<file path="src/rtl/verdict_event_log_if.sv">
// Reader-side handshake bundle for the verdict event log.
interface verdict_event_log_if #(
    parameter int TS_W = 16
) ();
    logic              ev_valid;
    logic              ev_ready;
    logic [TS_W+10:0]  ev_data;

    modport master (output ev_valid, output ev_data, input ev_ready);
    modport slave  (input ev_valid, input ev_data, output ev_ready);
endinterface

</file>
<file path="src/rtl/verdict_event_log.sv">
// Logs timestamped verdict/saturation edge events into a small FWFT FIFO,
// drained by a valid/ready reader, counting records lost to overflow.
module verdict_event_log #(
    parameter int DEPTH = 8,
    parameter int TS_W  = 16
) (
    input  logic                       clk,
    input  logic                       rst,
    input  logic                       enb,
    input  logic [7:0]                 din,
    input  logic                       verdict,
    input  logic                       cteal_15,
    verdict_event_log_if.master        ev,
    output logic [$clog2(DEPTH):0]     ev_count,
    output logic [7:0]                 drop_cnt,
    input  logic                       clr_drops
);
    localparam int AW    = $clog2(DEPTH);
    localparam int CW    = AW + 1;
    localparam int REC_W = TS_W + 11;

    logic [REC_W-1:0] mem [DEPTH];
    logic [AW-1:0]    wr_ptr;
    logic [AW-1:0]    rd_ptr;
    logic [TS_W-1:0]  ts;
    logic             verdict_q;
    logic             cteal_q;

    logic rise, fall, sat, evt;
    logic full, empty, push, pop, drop;

    function automatic logic [7:0] sat_inc(input logic [7:0] v);
        return (v == 8'hFF) ? v : v + 8'd1;
    endfunction

    always_comb begin
        rise  = enb & verdict & ~verdict_q;
        fall  = enb & ~verdict & verdict_q;
        sat   = enb & cteal_15 & ~cteal_q;
        evt   = rise | fall | sat;
        full  = (ev_count == CW'(DEPTH));
        empty = (ev_count == '0);
        pop   = ~empty & ev.ev_ready;
        // A full FIFO still accepts a record when the head leaves in the same cycle.
        push  = evt & (~full | pop);
        drop  = evt & ~push;
    end

    assign ev.ev_valid = ~empty;
    assign ev.ev_data  = empty ? '0 : mem[rd_ptr];

    always_ff @(posedge clk) begin
        if (rst) begin
            ts        <= '0;
            verdict_q <= 1'b0;
            cteal_q   <= 1'b0;
            wr_ptr    <= '0;
            rd_ptr    <= '0;
            ev_count  <= '0;
            drop_cnt  <= '0;
        end else begin
            if (enb) begin
                ts        <= ts + TS_W'(1);
                verdict_q <= verdict;
                cteal_q   <= cteal_15;
            end
            if (push) wr_ptr <= wr_ptr + AW'(1);
            if (pop)  rd_ptr <= rd_ptr + AW'(1);
            case ({push, pop})
                2'b10:   ev_count <= ev_count + CW'(1);
                2'b01:   ev_count <= ev_count - CW'(1);
                default: ev_count <= ev_count;
            endcase
            if (clr_drops)
                drop_cnt <= drop ? 8'd1 : 8'd0;
            else if (drop)
                drop_cnt <= sat_inc(drop_cnt);
        end
    end

    // Storage is never cleared; validity is tracked by ev_count alone.
    always_ff @(posedge clk) begin
        if (push && !rst) mem[wr_ptr] <= {ts, sat, fall, rise, din};
    end
endmodule

</file>
<file path="src/flat_wrapper.sv">
// flat-port wrapper written by rule: the top's interface ports become plain ports
module verdict_event_log_flat 
#(
    parameter int DEPTH = 8,
    parameter int TS_W  = 16
)
  (clk, rst, enb, din, verdict, cteal_15, ev_count, drop_cnt, clr_drops, ev_ev_valid, ev_ev_data, ev_ev_ready);
  verdict_event_log_if #(.TS_W(TS_W)) ev_i ();
  input  logic clk;
  input  logic rst;
  input  logic enb;
  input  logic [7:0] din;
  input  logic verdict;
  input  logic cteal_15;
  output logic [$clog2(DEPTH):0] ev_count;
  output logic [7:0] drop_cnt;
  input  logic clr_drops;
  output wire logic [$bits(ev_i.ev_valid)-1:0] ev_ev_valid;
  output wire logic [$bits(ev_i.ev_data)-1:0] ev_ev_data;
  input wire logic [$bits(ev_i.ev_ready)-1:0] ev_ev_ready;
  assign ev_ev_valid = ev_i.ev_valid;
  assign ev_ev_data = ev_i.ev_data;
  assign ev_i.ev_ready = ev_ev_ready;
  verdict_event_log #(.DEPTH(DEPTH), .TS_W(TS_W)) u_core (.clk(clk), .rst(rst), .enb(enb), .din(din), .verdict(verdict), .cteal_15(cteal_15), .ev(ev_i), .ev_count(ev_count), .drop_cnt(drop_cnt), .clr_drops(clr_drops));
endmodule
</file>
<file path="config.mk">
export PLATFORM = asap7
export DESIGN_NAME = verdict_event_log_flat
export DESIGN_NICKNAME = d
export VERILOG_FILES = /design/src/rtl/verdict_event_log_if.sv /design/src/rtl/verdict_event_log.sv /design/src/flat_wrapper.sv
export SDC_FILE = /design/constraint.sdc
export NUM_CORES = 1
export LEC_CHECK = 0
export BUFFER_PORTS_ARGS = -buffer_cell BUFx2_ASAP7_75t_R
export CAP_MARGIN = 20
export CORE_ASPECT_RATIO = 0.9
export CORE_MARGIN = 0.75
export CORE_UTILIZATION = 60
export CORNER = TC
export DETAILED_ROUTE_END_ITERATION = 10
export GPL_TIMING_DRIVEN = 1
export PLACE_DENSITY = 0.8
export SLEW_MARGIN = 20
export SYNTH_ARGS = -nofsm -noshare
export SYNTH_HDL_FRONTEND = slang
export SYNTH_SLANG_ARGS = --single-unit
</file>
<file path="constraint.sdc">
# times in ps, capacitances in fF
create_clock -name clk -period 450 [get_ports clk]
set_input_delay 90 -clock clk [delete_from_list [all_inputs] [get_ports clk]]
set_output_delay 90 -clock clk [all_outputs]
set_load 5 [all_outputs]
</file>
==> results.toml, run 1 <==
[power_and_ir_drop]
power.leakage_uw = 0.193
power_density_mw_per_mm2 = 11900
max-vdd-ir-drop_mv = 3.73

[sta]
worstMarginPinSlew_ps = 160
skew_ps = 7.39
setup_slack_ps = -6.34
slew_violations = 0
final_hold_viol_count = 0
finalCriticalPeriod_ps = 456
fin_crit_sh = 1.01
setup_viol = 9
max-slew-margin-rel = 0.501
rsz0062_at_grt = "yes"
fmax_ghz = 2.19

[die]
die_w_um = 19.6
io_pins = 55
core_um2 = 293
dieArea_um2 = 349
start_util = 0.604
rows = 60
die_y_um = 17.8

[global_routing]
grt_pass1_wl_um = 5440
grt_overflow = 0
grt_use_total = 0.119
grt_pass1_vias = 10900
grt_max_degree = 61

[placed_design]
place_congestion = 0.561
dpl_cell_area_um2 = 177
dpl.hpwl_um = 2120
port_buffers = 54
dp_cells = 1472

[routing]
dr.pass1.iters = 4
drt_iter0_drc = 306
vias = 11900
avgViaCountPerCell = 7.72
ant_nets = 0
wl_per_cell_um = 2.27
drc = 0
routed_wirelength_um = 3500

[finish]
n_antenna_cell = 0
final_util = 0.646
instances_no_fill = 1540
finalNetCount = 1412
final_cell_mix = "DFFHQNx1 (253), NAND2x1 (174), INVx1 (129)"
drive_above_1_share = 0.332
layout_commonest_cell = "DFFHQNx1"
area_delta_synth_final_pct = 6.97
fin_area_um2 = 189

[setup_path]
crit_required_ps = 360
path_max_fanout = 18
crit_path_end_kind = "output pin"
critical_path_class = "flop to output pin"
start_kind = "flop"
cp.arrival_ps = 366

[logic_synthesis]
seq_area_frac_synth = 0.420
yosysWarnings = 1
syn_area_um2 = 177
ys_types = 31
syn_inst = 1386
syn_area_per_cell_um2 = 0.128
synth_nets = 1402
ys_seq_elements = 255

[worst_hold_path]
hold_class = "input port to flop"

[clock_tree]
ctsHoldBuffers = 0
cts_buffers = 30
clkLatencyLatePin_ps = 101
cts_tree = "built"
cts_sinks = 255
htreeDepth = 1
clkTransAtPathRegs_ps = 17
clockBufferDepth = 3
cts_root_buffer = "BUFx4"

[run_status]
outcome = "finished, violations left"
violations = "setup timing"

[flow_run]
cap_violations = 0
critical path, stage by stage (launching register included):
cell	delay [ps]
DFFHQNx3	71
BUFx12f	27
BUFx10	32
NAND2x1	12
OA211x2	37
OR3x1	30
AND3x1	23
BUFx2	29
cell usage after synthesis:
| library cell | n | area (um2) |
|---|---|---|
| INVx2 | 2 | 0.117 |
| BUFx12f | 4 | 1.05 |
| AO221x1 | 1 | 0.146 |
| BUFx6f | 15 | 2.19 |
| OR2x2 | 7 | 0.612 |
| OAI21x1 | 9 | 1.05 |
| XOR2x2 | 7 | 1.12 |
| XNOR2x2 | 8 | 1.28 |
| AOI21x1 | 67 | 7.81 |
| AND3x1 | 64 | 5.60 |
| NOR3x1 | 2 | 0.321 |
| AND4x1 | 9 | 0.919 |
| INVx1 | 132 | 5.77 |
| NOR2x1 | 61 | 5.34 |
| OR3x1 | 55 | 4.81 |
| DFFHQNx1 | 255 | 74.4 |
| AOI221x1 | 2 | 0.408 |
| AO21x1 | 101 | 8.84 |
| OA21x2 | 67 | 6.84 |
| OA211x2 | 111 | 12.9 |
| AND2x2 | 95 | 8.31 |
| AND5x2 | 1 | 0.292 |
| BUFx4f | 1 | 0.117 |
| AOI211x1 | 2 | 0.350 |
| NAND2x1 | 175 | 15.3 |
| FAx1 | 1 | 0.204 |
| BUFx3 | 13 | 1.14 |
| OR5x1 | 10 | 1.17 |
| BUFx2 | 88 | 6.42 |
| AO21x2 | 13 | 1.33 |
| OR4x1 | 8 | 0.816 |
cell type report:
| class | count | area, um2 |
|---|---|---|
| Sequential cell | 255 | 74.4 |
| Inverter | 134 | 5.96 |
| Timing Repair Buffer | 99 | 11.9 |
| Fill cell | 1455 | 104 |
| Clock inverter | 1 | 0.0729 |
| Clock buffer | 55 | 7.61 |
| Tap cell | 120 | 3.50 |
| Multi-Input combinational cell | 876 | 85.9 |
power by group:
group	internal, uW	switching (uW)	leakage, uW
clock network	303	237	0.00981
registers	886	83.2	0.0567
logic	385	367	0.126
total	1570	687	0.193
routing by layer:
| metal | wire [um] | vias to the layer above | global-route usage |
|---|---|---|---|
| M6 | 0 | 0 | 0 |
| M4 | 421 | 100 | 0.0299 |
| M7 | 0 | - | 0 |
| M5 | 78 | 0 | 0.0238 |
| M1 | - | 4623 | - |
| M3 | 1670 | 748 | 0.235 |
| M2 | 1330 | 6421 | 0.292 |
per-stage QoR:
step           power [uW]  hold WS [ps]  TNS [ps]  setup WS [ps]
6_report             2260          8.49     -27.1          -6.34
5_1_grt              2320          1.15      -269          -14.9
4_1_cts              2230          5.10     -8.11          -1.85
3_5_place_dp         1650          54.9         0           72.9
3_3_place_gp         1650          54.4         0           78.6
2_1_floorplan        1550          53.5         0            116
cell families after synthesis:
logic type | after synthesis | synth area share
flops | 255 | 0.420
xor+xnor | 15 | 0.0136
fa+ha+maj | 1 | 0.00115
compound gates | 373 | 0.224
buf+inv | 255 | 0.0949
simple gates | 487 | 0.246
state kept, by name (all words and copies together) (netlist names), named ones only:
signal	cells
u_core.ts	16
u_core.wr_ptr	3
u_core.drop_cnt	8
u_core.ev_count	4
u_core.mem	216
u_core.cteal_q	1
u_core.verdict_q	1
u_core.rd_ptr	3
path summary, 6_finish.rpt:
check / slack [ps] / endpoint / cells after the start / from
setup reg to reg: 103 / u_core.mem[2][12] / 7 / u_core.ev_count[0]
hold reg to reg: 55 / u_core.mem[0][23] / 1 / u_core.mem[0][23]
setup / recovery: -6 / ev_ev_data[14] / 7 / flop
hold / removal: 8 / u_core.verdict_q / 2 / enb
repair_timing:
| item | 4_1_cts | 5_1_grt |
|---|---|---|
| setup endpoints to repair | 27 | 27 |
| gates resized for setup | 51 | 31 |
| pin swaps | 0 | 5 |
| setup buffers | 2 | 1 |
| gates cloned | 6 | 3 |
| hold endpoints to repair | 0 | 0 |
(Power assumes the default switching activity.)
==> run 2, diff against run 1 <==
- SETUP_SLACK_MARGIN: not set -> 5.0
- TNS_END_PERCENT: not set -> 1
==> run 2 against run 1 <==
Compared with the run above: the flow still finishes with violations (setup timing); maximum frequency is 0.30% lower; global-route usage is 0.061 points lower; total power is 0.55% lower; critical path type unchanged; critical endpoint unchanged; largest cell class unchanged.
==> results.toml, run 2 (synthesis gave the netlist of run 1 again) <==
[die]
rows = 60
die_w_um = 19.6
io_pins = 55
start_util = 0.604
dieArea_um2 = 349
core_um2 = 293
die_y_um = 17.8

[routing]
vias = 12000
routed_wirelength_um = 3480
drc = 0
avgViaCountPerCell = 7.79
routedLengthm2_um = 1320
ant_nets = 0
wl_per_cell_um = 2.26
dr.pass1.iters = 4
wl_m4_um = 423
wl_m3_um = 1640
drt_iter0_drc = 300

[sta]
slew_violations = 0
fmax_ghz = 2.18
finalCriticalPeriod_ps = 458
final_hold_viol_count = 0
setup_viol = 15
setup_slack_ps = -7.71
rsz0062_at_grt = "yes"
fin_crit_sh = 1.02
max-slew-margin-rel = 0.493
worstMarginPinSlew_ps = 162
skew_ps = 8.00

[placed_design]
dpl.hpwl_um = 2120
place_congestion = 0.561
dp_cells = 1472
port_buffers = 54

[global_routing]
grt_use_total = 0.118
grt_max_degree = 61
grt_pass1_wl_um = 5420
busiest_layer = "M2"
grt_pass1_vias = 10900
grtUsagem2 = 0.291
gr-usage-m4 = 0.0294
grt_use_m3 = 0.234
grt_overflow = 0

[setup_path]
cp_cell_sequence = "BUFx12f -> BUFx10 -> NAND2x1 -> OA211x2 -> OR3x1 -> AND3x1 -> BUFx2"
cpMaxStageDelayCell = "DFFHQNx3"
crit_required_ps = 360
path_max_fanout = 18
start_kind = "flop"
critPathMaxStageDelay_ps = 71
cp_num_buf_inv = 3
cp_top_family = "buffers and inverters"
cp.arrival_ps = 368
critical_path_class = "flop to output pin"
crit_path_end_kind = "output pin"

[run_status]
outcome = "finished, violations left"
violations = "setup timing"

[flow_run]
cap_violations = 0

[clock_tree]
clkTransAtPathRegs_ps = 17
cts_tree = "built"
htreeDepth = 1
cts_buffers = 30
clkLatencyLatePin_ps = 102
cts_root_buffer = "BUFx4"
cts_sinks = 255
clockBufferDepth = 3

[finish]
final_cell_mix = "DFFHQNx1 (253), NAND2x1 (173), INVx1 (129)"
largestRegisters = "u_core.mem x216, u_core.ts x16, u_core.drop_cnt x8"
fill_cells = 1461
drive_above_1_share = 0.333
instances_no_fill = 1539
area_delta_synth_final_pct = 6.68
largest_reg_flops = 216
n_antenna_cell = 0
finalNetCount = 1411
final_util = 0.644
top_register = "u_core.mem"
layout_commonest_cell = "DFFHQNx1"

[power_and_ir_drop]
power.leakage_uw = 0.191
max-vdd-ir-drop_mv = 3.69
power_density_mw_per_mm2 = 11900

[worst_hold_path]
hold_class = "input port to flop"
[run 2: cell types whose count changed in the layout (fill, tap and decap cells not counted), sizes merged]
cell / delta
BUF: -1
[run 2: where the power goes]
group / leakage [uW] / total [uW] / internal, uW / switching (uW)
Clock: 0.00981 / 540 / 303 / 236
Sequential: 0.0567 / 969 / 886 / 83.2
Combinational: 0.125 / 740 / 375 / 364
[run 2: through the flow]
step | cell area (um2) | total power (uW) | hold WS (ps) | setup WS, ps | TNS (ps)
finish | 189 | 2250 | 7.90 | -7.71 | -21.7
global route | 189 | 2300 | 1.12 | -14.0 | -295
CTS | 188 | 2240 | 5.10 | -1.85 | -6.22
detailed placement | 177 | 1650 | 54.9 | 72.9 | 0
global placement | 177 | 1650 | 54.4 | 78.6 | 0
floorplan | 177 | 1550 | 53.5 | 116 | 0
[run 2: area by class of cell]
class | instances | area [um2] | area share
well taps | 120 | 3.50 | 0.0185
flip-flops and latches | 255 | 74.4 | 0.394
repair buffers | 98 | 11.3 | 0.0599
clock buffers | 55 | 7.61 | 0.0403
clock inverters | 1 | 0.0729 | 0.000386
multi-input cells | 876 | 85.9 | 0.455
inverters | 134 | 5.96 | 0.0316
[run 2: worst paths after layout]
check	startpoint	endpoint	slack, ps	cells after the start
hold / removal	enb	u_core.verdict_q	8	2
hold reg to reg	u_core.mem[0][23]	u_core.mem[0][23]	55	1
setup / recovery	flop	ev_ev_data[14]	-8	7
setup reg to reg	u_core.ev_count[0]	u_core.mem[2][12]	100	7
[run 2: repair_timing]
item	in CTS	in global routing
gates cloned	5	2
pin swaps	5	7
setup buffers	2	2
endpoints found under the hold margin	0	0
hold buffers	0	0
resized for setup	60	14
setup endpoints to repair	27	27
[run 2: metal layers]
layer / part of all wire / vias to the layer above
M1: - / 4621
M2: 0.38 / 6478
M4: 0.12 / 112
M3: 0.47 / 773
M5: 0.025 / 0
M7: 0 / -
M6: 0 / 0
==> run 3, diff against run 2 <==
- CTS_CLUSTER_DIAMETER: not set -> 30
- clock period: 450 -> 510 ps (I/O delays scaled with it)
==> run 3 against run 2 <==
Compared with the run above: the flow still finishes with violations (setup timing); sequential share of layout area grew 1.0 points; die area is the same; clock power shrank 12%; clock-buffer cell count shrank 1; critical path depth shrank 2; hold slack gained 13 ps; clock skew shrank 1.2 ps; utilization shrank 1.6 points; global-route usage shrank 0.22 points; register-to-register slack gained 14 ps; routed wire length shrank 3.0%; largest power group unchanged.
==> results.toml, run 3 (synthesis gave the netlist of run 1 again) <==
[run_status]
outcome = "finished, violations left"
violations = "setup timing"

[sta]
max-slew-margin-rel = 0.242
fmax_ghz = 1.95
worstMarginPinSlew_ps = 243
finalSetupTns_ps = -2.48
setup_slack_ps = -2.48
skew_ps = 6.81
slew_violations = 0
setup_viol = 1
finalCriticalPeriod_ps = 512
final_hold_viol_count = 0
whs_ps = 21.3
fin_crit_sh = 1.00

[die]
die_y_um = 17.8
dieArea_um2 = 349
io_pins = 55
core_um2 = 293
die_w_um = 19.6
rows = 60
start_util = 0.604

[setup_path]
start_kind = "flop"
regToRegEndpoint = "u_core.mem[4][23]"
cpMostUsedCell = "OA211x2"
crit_path_end_kind = "output pin"
crit_required_ps = 408
cp_top_family = "compound AO/OA/AOI/OAI gates"
rrSetupSlack_ps = 114
cpMaxStageDelayCell = "OA211x2"
critical_path_class = "flop to output pin"
cp_num_buf_inv = 2
critPathMaxStageDelay_ps = 72
worstRegToRegCells = 5
path_max_fanout = 87
cp.arrival_ps = 410
reg2reg_from = "u_core.ev_count[0]"
cp_cell_sequence = "BUFx10 -> OA211x2 -> OR3x1 -> OA211x2 -> BUFx2"

[global_routing]
grt_pass1_wl_um = 5350
grt_overflow = 0
grt_use_total = 0.116
grt_max_degree = 88
grt_pass1_vias = 10700

[routing]
wl_m3_um = 1570
drt_iter0_drc = 423
routed_wirelength_um = 3370
wl_m4_um = 350
wl_per_cell_um = 2.22
ant_nets = 0
routedLengthm2_um = 1380
vias = 11800
avgViaCountPerCell = 7.80
dr.pass1.iters = 4
drc = 0

[finish]
largestRegisters = "u_core.mem x216, u_core.ts x16, u_core.drop_cnt x8"
top_register = "u_core.mem"
drive_above_1_share = 0.320
n_antenna_cell = 0
largest_reg_flops = 216
final_cell_mix = "DFFHQNx1 (253), NAND2x1 (175), INVx1 (131)"
instances_no_fill = 1518
finalNetCount = 1391
area_delta_synth_final_pct = 4.03
layout_commonest_cell = "DFFHQNx1"

[clock_tree]
clkTransAtPathRegs_ps = 16
cts_setup_buffers = 0
clkLatencyLatePin_ps = 101
ctsHoldBuffers = 0
cts_root_buffer = "BUFx4"
cts_tree = "built"
clockBufferDepth = 3
htreeDepth = 1
cts_buffers = 30
cts_sinks = 255

[power_and_ir_drop]
power.leakage_uw = 0.179
power_density_mw_per_mm2 = 10400
power_uw = 1910
max-vdd-ir-drop_mv = 3.16

[worst_hold_path]
hold_end = "u_core.verdict_q"
min_from = "enb"
hold_path_depth = 2
hold_class = "input port to flop"

[placed_design]
dp_cells = 1463
dpl.hpwl_um = 2140
port_buffers = 54
pre_cts_slack_ps = 85.0
place_congestion = 0.561

[flow_run]
cap_violations = 0
-- run 3: what timing repair did --
action                                 in CTS  in global routing
setup endpoints to repair                  11                 25
endpoints found under the hold margin       0                  0
pin swaps                                   0                  5
gates resized for setup                     4                 10
-- run 3: metrics by stage --
step,cell area [um2],utilization
floorplan,177,-
global placement,176,0.601
detailed placement,176,0.601
CTS,184,0.628
global route,184,0.628
finish,184,0.628
-- run 3: worst max path at each step --
stage | startpoint | to | slack (ps) | cells past startpoint
after global placement | verdict | u_core.mem[4][24] | 90 | 6
after global routing | flop | ev_ev_data[4] | -4 | 5
after CTS | flop | ev_ev_data[7] | 4 | 6
after detailed placement | enb | u_core.mem[7][22] | 85 | 6
after floorplan | verdict | u_core.ev_count[2] | 164 | 8
final | flop | ev_ev_data[7] | -2 | 5
-- run 3: report_power, final --
group / leakage, uW / switching (uW) / internal (uW)
logic: 0.113 / 301 / 282
clock network: 0.00961 / 212 / 261
registers: 0.0567 / 75.6 / 781
total: 0.179 / 588 / 1320
-- run 3: final cells by class --
type | count | area [um2]
fill | 1466 | 109
timing repair buffer | 78 | 6.75
sequential | 255 | 74.4
multi-input combinational | 876 | 85.8
clock buffer | 54 | 7.41
clock inverter | 1 | 0.321
tap | 120 | 3.50
inverter | 134 | 5.90
-- run 3: layer usage --
layer | vias up | GRT usage | part of all wire
M7 | - | 0 | 0
M6 | 0 | 0 | 0
M5 | 0 | 0.0172 | 0.021
M4 | 86 | 0.0223 | 0.10
M3 | 735 | 0.224 | 0.47
M2 | 6442 | 0.302 | 0.41
M1 | 4580 | - | -
